### src/rtl/motion_cmd_sequencer.sv
// motion_cmd_sequencer
//   Queues plotter motion commands from the G-code decoder and hands them to
//   the motors controller one at a time over a trigger / rdy / done handshake.
//
//   Handshakes:
//     producer side : a command is accepted on any clk edge where
//                     cmd_valid && cmd_rdy. cmd_rdy is registered from the
//                     next-cycle full flag; it never depends on cmd_valid.
//     motor side    : mot_trigger is a one-clk pulse with mot_* stable from
//                     the cycle before it. mot_rdy is sampled before launch.
//                     mot_done is a one-clk pulse, honoured only in WAIT.
//
//   Optional feature macro: MOTION_SEQ_AUTO_LIFT_EN
//     When defined, an empty queue with the pen down for IDLE_TICKS clk_en
//     ticks launches an internal pen-up command (zero pulses).
//     When undefined, the pen state changes only by queued commands.
module motion_cmd_sequencer #(
    parameter int PULSE_X_BITS = 16,
    parameter int PULSE_Y_BITS = 16,
    parameter int DEPTH        = 8,
    parameter int IDLE_TICKS   = 50000
) (
    input  logic                      clk,
    input  logic                      reset,
    input  logic                      clk_en,
    input  logic                      cmd_valid,
    output logic                      cmd_rdy,
    input  logic [PULSE_X_BITS-1:0]   cmd_pulse_x,
    input  logic                      cmd_dir_x,
    input  logic [PULSE_Y_BITS-1:0]   cmd_pulse_y,
    input  logic                      cmd_dir_y,
    input  logic                      cmd_pen_down,
    output logic                      mot_trigger,
    input  logic                      mot_rdy,
    input  logic                      mot_done,
    output logic [PULSE_X_BITS-1:0]   mot_pulse_x,
    output logic                      mot_dir_x,
    output logic [PULSE_Y_BITS-1:0]   mot_pulse_y,
    output logic                      mot_dir_y,
    output logic                      mot_pen_down,
    output logic [$clog2(DEPTH):0]    level,
    output logic                      busy,
    output logic [1:0]                fsm_state
);

    localparam int AW = $clog2(DEPTH);
    localparam int CW = PULSE_X_BITS + PULSE_Y_BITS + 3;
    // Packed entry layout: {pulse_x, dir_x, pulse_y, dir_y, pen_down}
    localparam int PY_LO = 2;
    localparam int DX_B  = PULSE_Y_BITS + 2;
    localparam int PX_LO = PULSE_Y_BITS + 3;
    localparam logic [AW:0] FULL_LEVEL = (AW+1)'(DEPTH);

    if (DEPTH < 2 || (DEPTH & (DEPTH - 1)) != 0) begin : g_bad_depth
        $error("motion_cmd_sequencer: DEPTH must be a power of two >= 2");
    end
    if (IDLE_TICKS < 1) begin : g_bad_ticks
        $error("motion_cmd_sequencer: IDLE_TICKS must be >= 1");
    end

    typedef enum logic [1:0] {
        ST_IDLE  = 2'd0,
        ST_ISSUE = 2'd1,
        ST_WAIT  = 2'd2
    } state_t;

    state_t          state;
    logic [AW-1:0]   wr_ptr;
    logic [AW-1:0]   rd_ptr;
    logic [AW:0]     level_nxt;
    logic [CW-1:0]   mem [DEPTH];
    logic [CW-1:0]   head;
    logic            push;
    logic            pop;
    logic            done_pend;

    assign push      = cmd_valid && cmd_rdy;
    assign pop       = (state == ST_IDLE) && clk_en && (level != '0) && mot_rdy;
    assign head      = mem[rd_ptr];
    assign busy      = (state != ST_IDLE) || (level != '0);
    assign fsm_state = state;

    // Occupancy after this edge; push and pop together leave it unchanged.
    always_comb begin
        level_nxt = level;
        if (push && !pop) begin
            level_nxt = level + 1'b1;
        end else if (pop && !push) begin
            level_nxt = level - 1'b1;
        end
    end

    // Command storage; contents need no reset because the pointers define validity.
    always_ff @(posedge clk) begin
        if (push) begin
            mem[wr_ptr] <= {cmd_pulse_x, cmd_dir_x, cmd_pulse_y, cmd_dir_y, cmd_pen_down};
        end
    end

    // Pointers, occupancy and the registered ready flag.
    always_ff @(posedge clk or posedge reset) begin
        if (reset) begin
            wr_ptr  <= '0;
            rd_ptr  <= '0;
            level   <= '0;
            cmd_rdy <= 1'b0;
        end else begin
            if (push) begin
                wr_ptr <= wr_ptr + 1'b1;
            end
            if (pop) begin
                rd_ptr <= rd_ptr + 1'b1;
            end
            level   <= level_nxt;
            cmd_rdy <= (level_nxt != FULL_LEVEL);
        end
    end

`ifdef MOTION_SEQ_AUTO_LIFT_EN
    localparam int CNT_W = $clog2(IDLE_TICKS + 1);
    localparam logic [CNT_W-1:0] CNT_LAST = CNT_W'(IDLE_TICKS - 1);

    logic [CNT_W-1:0] idle_cnt;
    logic             lift_cond;
    logic             lift_fire;

    assign lift_cond = (state == ST_IDLE) && (level == '0) && mot_pen_down;
    assign lift_fire = lift_cond && clk_en && (idle_cnt == CNT_LAST) && mot_rdy;

    // Count enabled ticks of an idle, empty queue with the pen still down.
    always_ff @(posedge clk or posedge reset) begin
        if (reset) begin
            idle_cnt <= '0;
        end else if (!lift_cond) begin
            idle_cnt <= '0;
        end else if (clk_en) begin
            if (lift_fire) begin
                idle_cnt <= '0;
            end else if (idle_cnt != CNT_LAST) begin
                idle_cnt <= idle_cnt + 1'b1;
            end
        end
    end
`endif

    // Issue FSM: pop into the held command registers, pulse trigger, await done.
    // A done pulse landing on a disabled tick is remembered so it is not lost.
    always_ff @(posedge clk or posedge reset) begin
        if (reset) begin
            state        <= ST_IDLE;
            mot_trigger  <= 1'b0;
            mot_pulse_x  <= '0;
            mot_dir_x    <= 1'b0;
            mot_pulse_y  <= '0;
            mot_dir_y    <= 1'b0;
            mot_pen_down <= 1'b0;
            done_pend    <= 1'b0;
        end else begin
            mot_trigger <= 1'b0;
            if (state == ST_WAIT && mot_done) begin
                done_pend <= 1'b1;
            end
            if (clk_en) begin
                case (state)
                    ST_IDLE: begin
                        if (pop) begin
                            mot_pulse_x  <= head[CW-1:PX_LO];
                            mot_dir_x    <= head[DX_B];
                            mot_pulse_y  <= head[DX_B-1:PY_LO];
                            mot_dir_y    <= head[1];
                            mot_pen_down <= head[0];
                            state        <= ST_ISSUE;
                        end
`ifdef MOTION_SEQ_AUTO_LIFT_EN
                        else if (lift_fire) begin
                            mot_pulse_x  <= '0;
                            mot_dir_x    <= 1'b0;
                            mot_pulse_y  <= '0;
                            mot_dir_y    <= 1'b0;
                            mot_pen_down <= 1'b0;
                            state        <= ST_ISSUE;
                        end
`endif
                    end
                    ST_ISSUE: begin
                        mot_trigger <= 1'b1;
                        state       <= ST_WAIT;
                    end
                    ST_WAIT: begin
                        if (mot_done || done_pend) begin
                            done_pend <= 1'b0;
                            state     <= ST_IDLE;
                        end
                    end
                    default: begin
                        state <= ST_IDLE;
                    end
                endcase
            end
        end
    end

endmodule

### config.mk
export PLATFORM = ihp-sg13g2
export DESIGN_NAME = motion_cmd_sequencer
export DESIGN_NICKNAME = d
export VERILOG_FILES = /design/src/rtl/motion_cmd_sequencer.sv
export SDC_FILE = /design/constraint.sdc
export NUM_CORES = 1
export LEC_CHECK = 0
export BUFFER_PORTS_ARGS = -buffer_cell sg13g2_buf_2
export CORE_ASPECT_RATIO = 2
export CORE_MARGIN = 24
export CORE_UTILIZATION = 41
export CTS_BUF_LIST = sg13g2_buf_4
export DETAILED_ROUTE_END_ITERATION = 6
export GPL_TIMING_DRIVEN = 0
export HOLD_SLACK_MARGIN = 0.02
export PLACE_DENSITY = 0.59
export SYNTH_ARGS = -nofsm -noshare
export SYNTH_HDL_FRONTEND = slang
export SYNTH_SLANG_ARGS = --single-unit
### constraint.sdc
create_clock -name clk -period 1.5 [get_ports clk]
set_input_delay 0.225 -clock clk [delete_from_list [all_inputs] [get_ports clk]]
set_output_delay 0.225 -clock clk [all_outputs]
set_load 0.02 [all_outputs]
==> impl_metrics.tcl, run 1 <==
set metrics [dict create \
    critPathMostFrequentCell "a21oi_1" \
    grt_pass1_wl_um 81200 \
    grt_pass1_vias 9620 \
    layout_setup_ws_ps 70.2 \
    dp_slack_ps -515 \
    dp_hpwl_um 43400 \
    worstSetupStartpointType "register" \
    ys_ff_latch 330 \
    setup-violations-final 0 \
    cts_sinks 330 \
    slew-limit-headroom 0.846 \
    layout.nets 1508 \
    die_width_um 231 \
    drc 0 \
    clk_latency_ps 460 \
    htreeDepth 3 \
    drt_iter0_drc 453 \
    yosysWarningCount 1 \
    start_util 0.415 \
    grt_max_degree 9 \
    p_per_area_nw_per_um2 1070 \
    wl_metal2_um 33900 \
    die_h_um 415 \
    required_ps 1820 \
    syn_inst 1003 \
    cts-root-buf "buf_4" \
    antenna_found_initial 0 \
    ys_seq_area_frac 0.587 \
    rsz0062_at_grt "false" \
    hold_viol 0 \
    drtPass1Iterations 4 \
    p_leak_nw 2350 \
    num_antenna_cells 0 \
    yosysUniqueCellTypes 34 \
    synth_common_cells "dfrbpq_1, mux2_1, a21oi_1, mux4_1, buf_1" \
    cp_slowest_cell "buf_1" \
    drv_fanout 0 \
    power.total_mw 34.2 \
    max_stage_delay_ps 300 \
    ant_nets 0 \
    grt-ovfl-total 0 \
    hp-class "input pin to register" \
    hold_slack_ps 63.1 \
    viasPerCell 5.98 \
    avgRoutedWirePerCell_um 38.1 \
    tightest_slew_ps 386 \
    via_count 8979 \
    final_max_slew_viol_count 0 \
    fin_skew_ps 33.3 \
    crit_type "register to register" \
    coreArea_um2 66400 \
    stdcell_count 1501 \
    totalWireLength_um 57200 \
    dr_wl_metal4_um 895 \
    cts.reportedPaths.clkPinSlew_ps 50 \
    die_area_um2 95900 \
    wl_metal3_um 22400 \
    drive_gt1_frac 0.160 \
    port_buffers 49 \
    dp_cells 1398 \
    path_max_fanout 8 \
    area_delta_synth_final_pct 15.7 \
    tap_cells 0 \
    synth_most_common_cell "dfrbpq_1" \
    worst_ep_arrival_time_ps 1750 \
    syn_area_per_cell_um2 27.5 \
    cts_buffers 62 \
    cts_tree "built" \
    num_io_pins 85 \
    max_freq_mhz 699 \
    gp_routability_congestion 0.493 \
    cp-end-kind "register" \
    min_period_ps 1430 \
    yosys.area.top_type "dfrbpq_1" \
    cts_buffer_depth 3 \
    min_period_over_period 0.953 \
    crit_path_cell_trace "buf_4 -> buf_2 -> buf_1 -> mux4_1 -> nor2b_1 -> a21oi_1 -> a21oi_1" \
    synth_top_area_share 0.587 \
    ir_worst_vdd_mv 10.4 \
    dr.max_layer_used "Metal5" \
    syn_area_um2 27600 \
    rows 96 \
    synth_area_leaders "dfrbpq_1, mux2_1, mux4_1, buf_8, a21oi_1" \
    status "finished, final reports clean" \
    synth_top_flop_cell "dfrbpq_1" \
    grt_use_total 0.0785 \
    drv_cap 0 \
]
[worst paths after layout]
kind / start / end / slack, ps / depth (start not counted)
max in group asynchronous: reset / mot_pulse_y[1] / 470 / 6
setup reg to reg: rd_ptr[2] / mot_pulse_x[14] / 70 / 7
hold / removal: cmd_pulse_x[6] / mem[7][25] / 60 / 2
hold reg to reg: mot_pulse_y[7] / mot_pulse_y[7] / 310 / 2
min in group asynchronous: reset / mot_pulse_y[9] / 240 / 3
setup / recovery: rd_ptr[2] / mot_pulse_x[14] / 70 / 7
[flip-flops by register name, indices dropped and copies added, names as in the netlist]
signal,cells
mem,280
mot_pulse_x,16
mot_pulse_y,16
level,4
rd_ptr,3
wr_ptr,3
fsm_state,2
cmd_rdy,1
done_pend,1
mot_dir_x,1
mot_dir_y,1
mot_pen_down,1
mot_trigger,1
[metrics by stage]
stage / TNS (ps) / area, um^2 / util
detailed placement: -37440 / 30500 / 0.460
global placement: -28630 / 30000 / 0.452
finish: 0 / 31900 / 0.480
global route: 0 / 31900 / 0.480
floorplan: 0 / 29600 / -
CTS: 0 / 31800 / 0.479
[routing by layer]
metal | GRT usage | up-vias
Metal1 | - | 4639
Metal3 | 0.108 | 86
Metal4 | 0 | 2
Metal2 | 0.218 | 4252
Metal5 | 0 | -
[cell type report]
| cell class | count | area (um^2) |
|---|---|---|
| Clock buffer | 65 | 943 |
| Tie cell | 280 | 2030 |
| Fill cell | 3712 | 34500 |
| Timing Repair Buffer | 122 | 1180 |
| Multi-Input combinational cell | 560 | 9740 |
| Buffer | 107 | 1620 |
| Inverter | 4 | 21.8 |
| Clock inverter | 33 | 183 |
| Sequential cell | 330 | 16200 |
[cells in the final DEF (no fill, tap or decap), types with 7 or more instances in the layout]
cell and count:
nand2b_1 8, buf_2 86, buf_4 91, a21oi_1 75, nor2_1 39, xnor2_1 7
buf_8 39, tiehi 280, mux4_1 70, nor2b_1 38, dfrbpq_1 330, buf_1 71
mux2_1 277, inv_1 35
[cell families (layout without fill, tap and decap cells)]
group,after synthesis,after routing,synth area share
other,1,280,0.000263
DFF,330,330,0.587
buffers and inverters,112,331,0.0600
muxes,352,352,0.283
xor gates and xnor gates,8,8,0.00421
and+or+nand+nor,119,119,0.0390
AOI/OAI and AO/OA,81,81,0.0272
[worst max-delay path: cells and delay by family (launching register included)]
family	cells	cell delay, ps
and+or+nand+nor	1	80
muxes	1	210
DFF	1	180
AOI/OAI and AO/OA	2	240
buffers and inverters	3	580
[repair_timing]
| item | CTS | global route |
|---|---|---|
| endpoints found under the setup margin | 188 | 75 |
| pin swaps | 1 | 2 |
| hold buffers | 2 | 2 |
| gates resized for setup | 42 | 17 |
| hold endpoints to repair | 2 | 3 |
| gates cloned | 0 | 0 |
| setup buffers | 2 | 0 |
[power breakdown]
part	total (mW)	internal, mW	switching [mW]
clock network	3.82	1.66	2.16
registers	19.3	17.8	1.48
logic	11.0	6.53	4.47
(Power assumes the default switching activity.)
==> run 2: changes to the inputs <==
- ABC_AREA: not set -> 1
- GPL_TIMING_DRIVEN: 0 -> not set
==> run 2 against run 1 <==
Net effect: combinational power fell by 21%; clock-buffer cell count did not move; design area fell by 0.39%; synthesized cell count rose by 62%; die area fell by 0.86%; via count rose by 37%; area after synthesis fell by 1.0%; maximum frequency rose by 4.8%; global-route usage barely moved; critical endpoint is now mot_pulse_x[4]; largest power group unchanged.
==> impl_metrics.tcl, run 2 <==
set metrics [dict create \
    power.total_mw 31.1 \
    holdPathStages 3 \
    ys_seq_area_frac 0.593 \
    rr_startpoint "rd_ptr[0]" \
    switching_share 0.282 \
    totalWireLength_um 56300 \
    tightest_slew_ps 264 \
    p_sw_mw 8.77 \
    final_cell_mix "nand2_1, dfrbpq_1, o21ai_1" \
    p_per_area_nw_per_um2 981 \
    regMostFlops "mem" \
    tap_cells 0 \
    cts.reportedPaths.clkPinSlew_ps 60 \
    grt-ovfl-total 0 \
    min_period_over_period 0.909 \
    max_stage_delay_ps 260 \
    grt_util_metal4 0.00149 \
    clk_latency_ps 450 \
    fin_skew_ps 24.7 \
    synth_most_common_cell "nand2_1" \
    gp_routability_congestion 0.476 \
    fillers 3920 \
    drt_iter0_drc 631 \
    synth_top_flop_cell "dfrbpq_1" \
    grt_pass1_wl_um 85600 \
    grt.metal2_usage 0.210 \
    p_clk_frac 0.125 \
    die_area_um2 95100 \
    cp-end-kind "register" \
    grt_max_degree 9 \
    ys_ff_latch 330 \
    syn_inst 1629 \
    busiest_layer "Metal2" \
    required_ps 1800 \
    largest_reg_flops 280 \
    yosysUniqueCellTypes 26 \
    drive_gt1_frac 0.107 \
    dp_hpwl_um 42600 \
    cts_buffers 60 \
    coreArea_um2 65300 \
    pwr-share-comb 0.279 \
    reg2reg_depth 8 \
    die_h_um 413 \
    ir_worst_vdd_mv 35.6 \
    grt.metal3_usage 0.112 \
    grt_use_total 0.0785 \
    placed_cell_area_um2 30500 \
    drv_fanout 0 \
    final_cell_area_um2 31800 \
    post-route-util 0.486 \
    path_max_fanout 8 \
    layout_setup_ws_ps 136 \
    worstReg2RegEnd "mot_pulse_x[4]" \
    slew-limit-headroom 0.895 \
    cts_sinks 330 \
    synth_top_area_share 0.593 \
    drtPass1Iterations 4 \
    htreeDepth 3 \
    rsz0062_at_grt "false" \
    num_antenna_cells 0 \
    internal_power_mw 22.4 \
    syn_area_um2 27300 \
    drc 0 \
    setup-violations-final 0 \
    hold_viol 0 \
    worstSetupStartpointType "register" \
    layout.nets 2183 \
    critPathMostFrequentCell "nand3_1" \
    synth_common_cells "nand2_1, dfrbpq_1, o21ai_1, nand3_1, nand2b_1" \
    num_io_pins 85 \
    avgRoutedWirePerCell_um 25.8 \
    max_freq_mhz 733 \
    final_max_slew_viol_count 0 \
    worstHoldStart "cmd_pulse_y[13]" \
    hp-class "input pin to register" \
    worst_ep_arrival_time_ps 1660 \
    crit_type "register to register" \
    yosysWarningCount 1 \
    hold_slack_ps 97.5 \
    largestRegisters "mem (280), mot_pulse_x (16), mot_pulse_y (16)" \
    drv_cap 0 \
    antenna_found_initial 0 \
    tns_ps 0 \
    p_leak_nw 2220 \
    cts-root-buf "buf_4" \
    dp_cells 2076 \
    stdcell_count 2181 \
    crit_path_cell_trace "nand2_1 -> inv_1 -> buf_4 -> buf_2 -> a22oi_1 -> nand3_1 -> nand3_1 -> o21ai_1" \
    rows 95 \
    mostFrequentLayoutCell "nand2_1" \
    grt_pass1_vias 12400 \
    area_delta_synth_final_pct 16.4 \
    ant_nets 0 \
    min_period_ps 1360 \
    cts_tree "built" \
    die_width_um 230 \
    synth_area_leaders "dfrbpq_1, o21ai_1, nand2_1, nand3_1, nand2b_1" \
    status "finished, final reports clean" \
    port_buffers 84 \
    cp_slowest_cell "dfrbpq_1" \
    via_count 12300 \
    power_frac_seq 0.596 \
    holdPathEnd "mem[3][15]" \
    syn_area_per_cell_um2 16.7 \
    viasPerCell 5.62 \
    start_util 0.418 \
    yosys.area.top_type "dfrbpq_1" \
    rrSetupSlack_ps 140 \
    cts_buffer_depth 3 \
    dp_slack_ps 115 \
]
==> run 2: changes by cell type in the layout (fill, tap and decap cells not counted), sizes merged, moves of 4 or more <==
cell    delta
a21oi     -19
inv       +84
nand2b   +123
a22oi     +14
nor2      -24
buf       +60
mux2     -282
nand3    +165
mux4      -70
nor3       -6
o21ai    +320
nand2    +359
nor2b     -37
and2       -4
==> run 2: kinds of logic (layout without fill, tap and decap cells) <==
group	count (synthesis)	after routing	synth area share
other	1	280	0.000266
flip-flops	330	330	0.593
XOR/XNOR	6	6	0.00319
buffers and inverters	202	475	0.0629
AO/OA/AOI/OAI	399	399	0.135
AND/OR/NAND/NOR	691	691	0.206
==> run 2: how the worst max path moves through the flow <==
stage | start | to | depth (start not counted)
after CTS | rd_ptr[0] | mot_pulse_x[1] | 8
after detailed placement | cmd_valid | mem[0][16] | 7
after global routing | rd_ptr[1] | mot_pulse_y[6] | 8
final | rd_ptr[0] | mot_pulse_x[4] | 8
after floorplan | reset | cmd_rdy | 1
after global placement | cmd_valid | mem[0][13] | 7
==> run 2: timing repair <==
item                       in CTS  in global routing
setup endpoints to repair       0                  2
setup buffers                   0                  0
hold endpoints to repair        5                  1
resized for setup               0                  2
hold buffers                    3                  1
==> run 2: layer usage <==
| layer | vias to the layer above | wire length, um |
|---|---|---|
| Metal1 | 6458 | - |
| Metal4 | 0 | 1320 |
| Metal3 | 182 | 22400 |
| Metal5 | - | 0 |
| Metal2 | 5628 | 32700 |
==> run 2: power by group through the flow <==
stage | clock (mW) | combinational (mW) | sequential (mW)
6_report | 3.90 | 8.68 | 18.6
4_1_cts | 3.95 | 8.74 | 18.6
5_1_grt | 4.31 | 9.78 | 18.8
3_3_place_gp | 0 | 8.50 | 18.7
2_1_floorplan | 0 | 5.84 | 18.5
3_5_place_dp | 0 | 8.67 | 18.7
==> run 2: cell type report <==
| class | count | area (um^2) | area share |
|---|---|---|---|
| repair buffers | 289 | 2500 | 0.0789 |
| tie cells | 280 | 2030 | 0.0640 |
| clock inverters | 36 | 230 | 0.00726 |
| inverters | 85 | 492 | 0.0155 |
| flip-flops and latches | 330 | 16200 | 0.509 |
| clock buffers | 65 | 943 | 0.0297 |
| multi-input cells | 1096 | 9390 | 0.296 |
==> run 2: critical path, delay by kind of cell (launching register included) <==
| family | cells | cell delay [ps] |
|---|---|---|
| AOI/OAI and AO/OA | 2 | 130 |
| DFF | 1 | 260 |
| and+or+nand+nor | 3 | 300 |
| buffers and inverters | 3 | 530 |
==> run 3: changes to the inputs <==
- PLACE_DENSITY: 0.59 -> 0.63
- clock period: 1.5 -> 1.41 ns (I/O delays scaled with it)
==> run 3 against run 2 <==
Net effect: utilization rose by 0.27 points; via count rose by 1.3%; clock-buffer cell count did not move; combinational power rose by 8.9%; die area did not move; power rose by 6.7%; register-to-register slack barely moved; largest power group unchanged.
==> impl_metrics.tcl, run 3 (synthesis gave the netlist of run 2 again) <==
set metrics [dict create \
    largestRegisters "mem (280), mot_pulse_x (16), mot_pulse_y (16)" \
    die_width_um 230 \
    grt-ovfl-total 0 \
    min_period_ps 1280 \
    drtPass1Iterations 4 \
    cts-root-buf "buf_4" \
    viasPerCell 5.69 \
    p_per_area_nw_per_um2 1040 \
    fin_skew_ps 21.8 \
    critPathMostFrequentCell "nand3_1" \
    tightest_slew_ps 256 \
    wl_metal2_um 32300 \
    gp_routability_congestion 0.472 \
    p_clk_frac 0.120 \
    avgRoutedWirePerCell_um 25.7 \
    hold_slack_ps 101 \
    die_area_um2 95100 \
    internal_power_mw 23.9 \
    num_antenna_cells 0 \
    die_h_um 413 \
    p_leak_nw 2210 \
    switching_share 0.280 \
    drv_cap 0 \
    totalWireLength_um 56200 \
    rsz0062_at_grt "true" \
    largest_reg_flops 280 \
    cts_setup_buffers 0 \
    hold_viol 0 \
    wl_metal3_um 22500 \
    required_ps 1740 \
    cts_buffers 60 \
    ir_worst_vdd_mv 18.7 \
    status "finished, final reports clean" \
    via_count 12400 \
    setup-violations-final 0 \
    cts_buffer_depth 3 \
    htreeDepth 3 \
    grt_max_degree 9 \
    num_io_pins 85 \
    grt_use_total 0.0776 \
    max_stage_delay_ps 240 \
    fillers 3937 \
    drv_fanout 0 \
    coreArea_um2 65300 \
    worst_ep_arrival_time_ps 1610 \
    power_frac_seq 0.595 \
    cts_tree "built" \
    pwr-share-comb 0.284 \
    layout.nets 2198 \
    tap_cells 0 \
    final_cell_mix "nand2_1, dfrbpq_1, o21ai_1" \
    start_util 0.418 \
    clk_latency_ps 440 \
    hp-class "input pin to register" \
    grt_pass1_vias 12400 \
    stdcell_count 2185 \
    drc 0 \
    ant_nets 0 \
    min_period_over_period 0.909 \
    cp-end-kind "register" \
    drive_gt1_frac 0.105 \
    p_sw_mw 9.31 \
    cts.reportedPaths.clkPinSlew_ps 50 \
    area_delta_synth_final_pct 17.1 \
    worstSetupStartpointType "register" \
    path_max_fanout 8 \
    regMostFlops "mem" \
    crit_path_cell_trace "inv_2 -> buf_8 -> buf_4 -> buf_1 -> nand2b_1 -> nand3_1 -> nand3_1 -> nand3_1 -> o21ai_1" \
    crit_type "register to register" \
    dr_wl_metal4_um 1370 \
    final_max_slew_viol_count 0 \
    dp_cells 2091 \
    drt_iter0_drc 603 \
    max_freq_mhz 780 \
    grt_pass1_wl_um 85000 \
    dp_hpwl_um 42400 \
    mostFrequentLayoutCell "nand2_1" \
    rrSetupSlack_ps 130 \
    cts_sinks 330 \
    port_buffers 84 \
    antenna_found_initial 0 \
    rows 95 \
    cp_slowest_cell "dfrbpq_1" \
    slew-limit-headroom 0.898 \
]
run 3: changes by cell type in the layout (fill, tap and decap cells not counted), moves of 2 or more:
cell      previous run  this run
buf_1              152       165
dfrbpq_1           330       328
buf_4               78        84
buf_2              116       105
dfrbpq_2             0         2
buf_8                4        11
inv_1              100        98
inv_2               16         8
run 3: cell type report:
cell class / instances / area [um^2] / area share
Sequential cell: 330 / 16200 / 0.506
Multi-Input combinational cell: 1096 / 9390 / 0.294
Timing Repair Buffer: 304 / 2750 / 0.0862
Tie cell: 280 / 2030 / 0.0636
Clock buffer: 65 / 943 / 0.0296
Inverter: 85 / 492 / 0.0154
Clock inverter: 25 / 151 / 0.00472
run 3: power groups by stage:
stage / clock network [mW] / registers (mW) / logic (mW)
after detailed placement: 0 / 19.9 / 9.40
after global placement: 0 / 19.9 / 9.19
final: 4.00 / 19.8 / 9.45
after global routing: 4.42 / 20.0 / 10.6
after floorplan: 0 / 19.7 / 6.22
after CTS: 4.06 / 19.8 / 9.46
run 3: worst paths after layout:
path                                startpoint              to  cells past startpoint
worst min-delay path            cmd_pulse_x[9]      mem[7][28]                      3
worst min register to register      mem[4][32]      mem[4][32]                      2
worst max register to register       rd_ptr[0]    mot_pen_down                      9
worst max-delay path                 rd_ptr[0]    mot_pen_down                      9
min in group asynchronous                reset         cmd_rdy                      2
max in group asynchronous                reset  mot_pulse_y[9]                      4
run 3: timing repair:
| item | 4_1_cts | 5_1_grt |
|---|---|---|
| hold buffers | 3 | 1 |
| setup endpoints to repair | 1 | 7 |
| gates resized for setup | 1 | 5 |
| pin swaps | 0 | 1 |
| endpoints found under the hold margin | 5 | 1 |
run 3: critical path: cells and delay by family, from the launching register on:
kind | cells | cell delay [ps]
simple gates | 4 | 340
buf+inv | 4 | 540
flops | 1 | 240
compound gates | 1 | 50
run 3: routing by layer:
metal,vias up,global-route usage,part of all wire
Metal2,5744,0.207,0.57
Metal1,6464,-,-
Metal3,223,0.112,0.40
Metal5,-,0,0.00016
Metal4,2,0.000632,0.024
run 3: stage by stage:
stage,setup TNS (ps),util,area [um^2],power [mW],setup slack [ps]
after detailed placement,0,0.471,30800,29.3,22.5
after floorplan,0,-,29300,25.9,116
final,0,0.489,31900,33.2,129
after global placement,0,0.471,30700,29.1,60.0
after global routing,-29.7,0.489,31900,35.1,-12.8
after CTS,0,0.488,31900,33.3,58.2
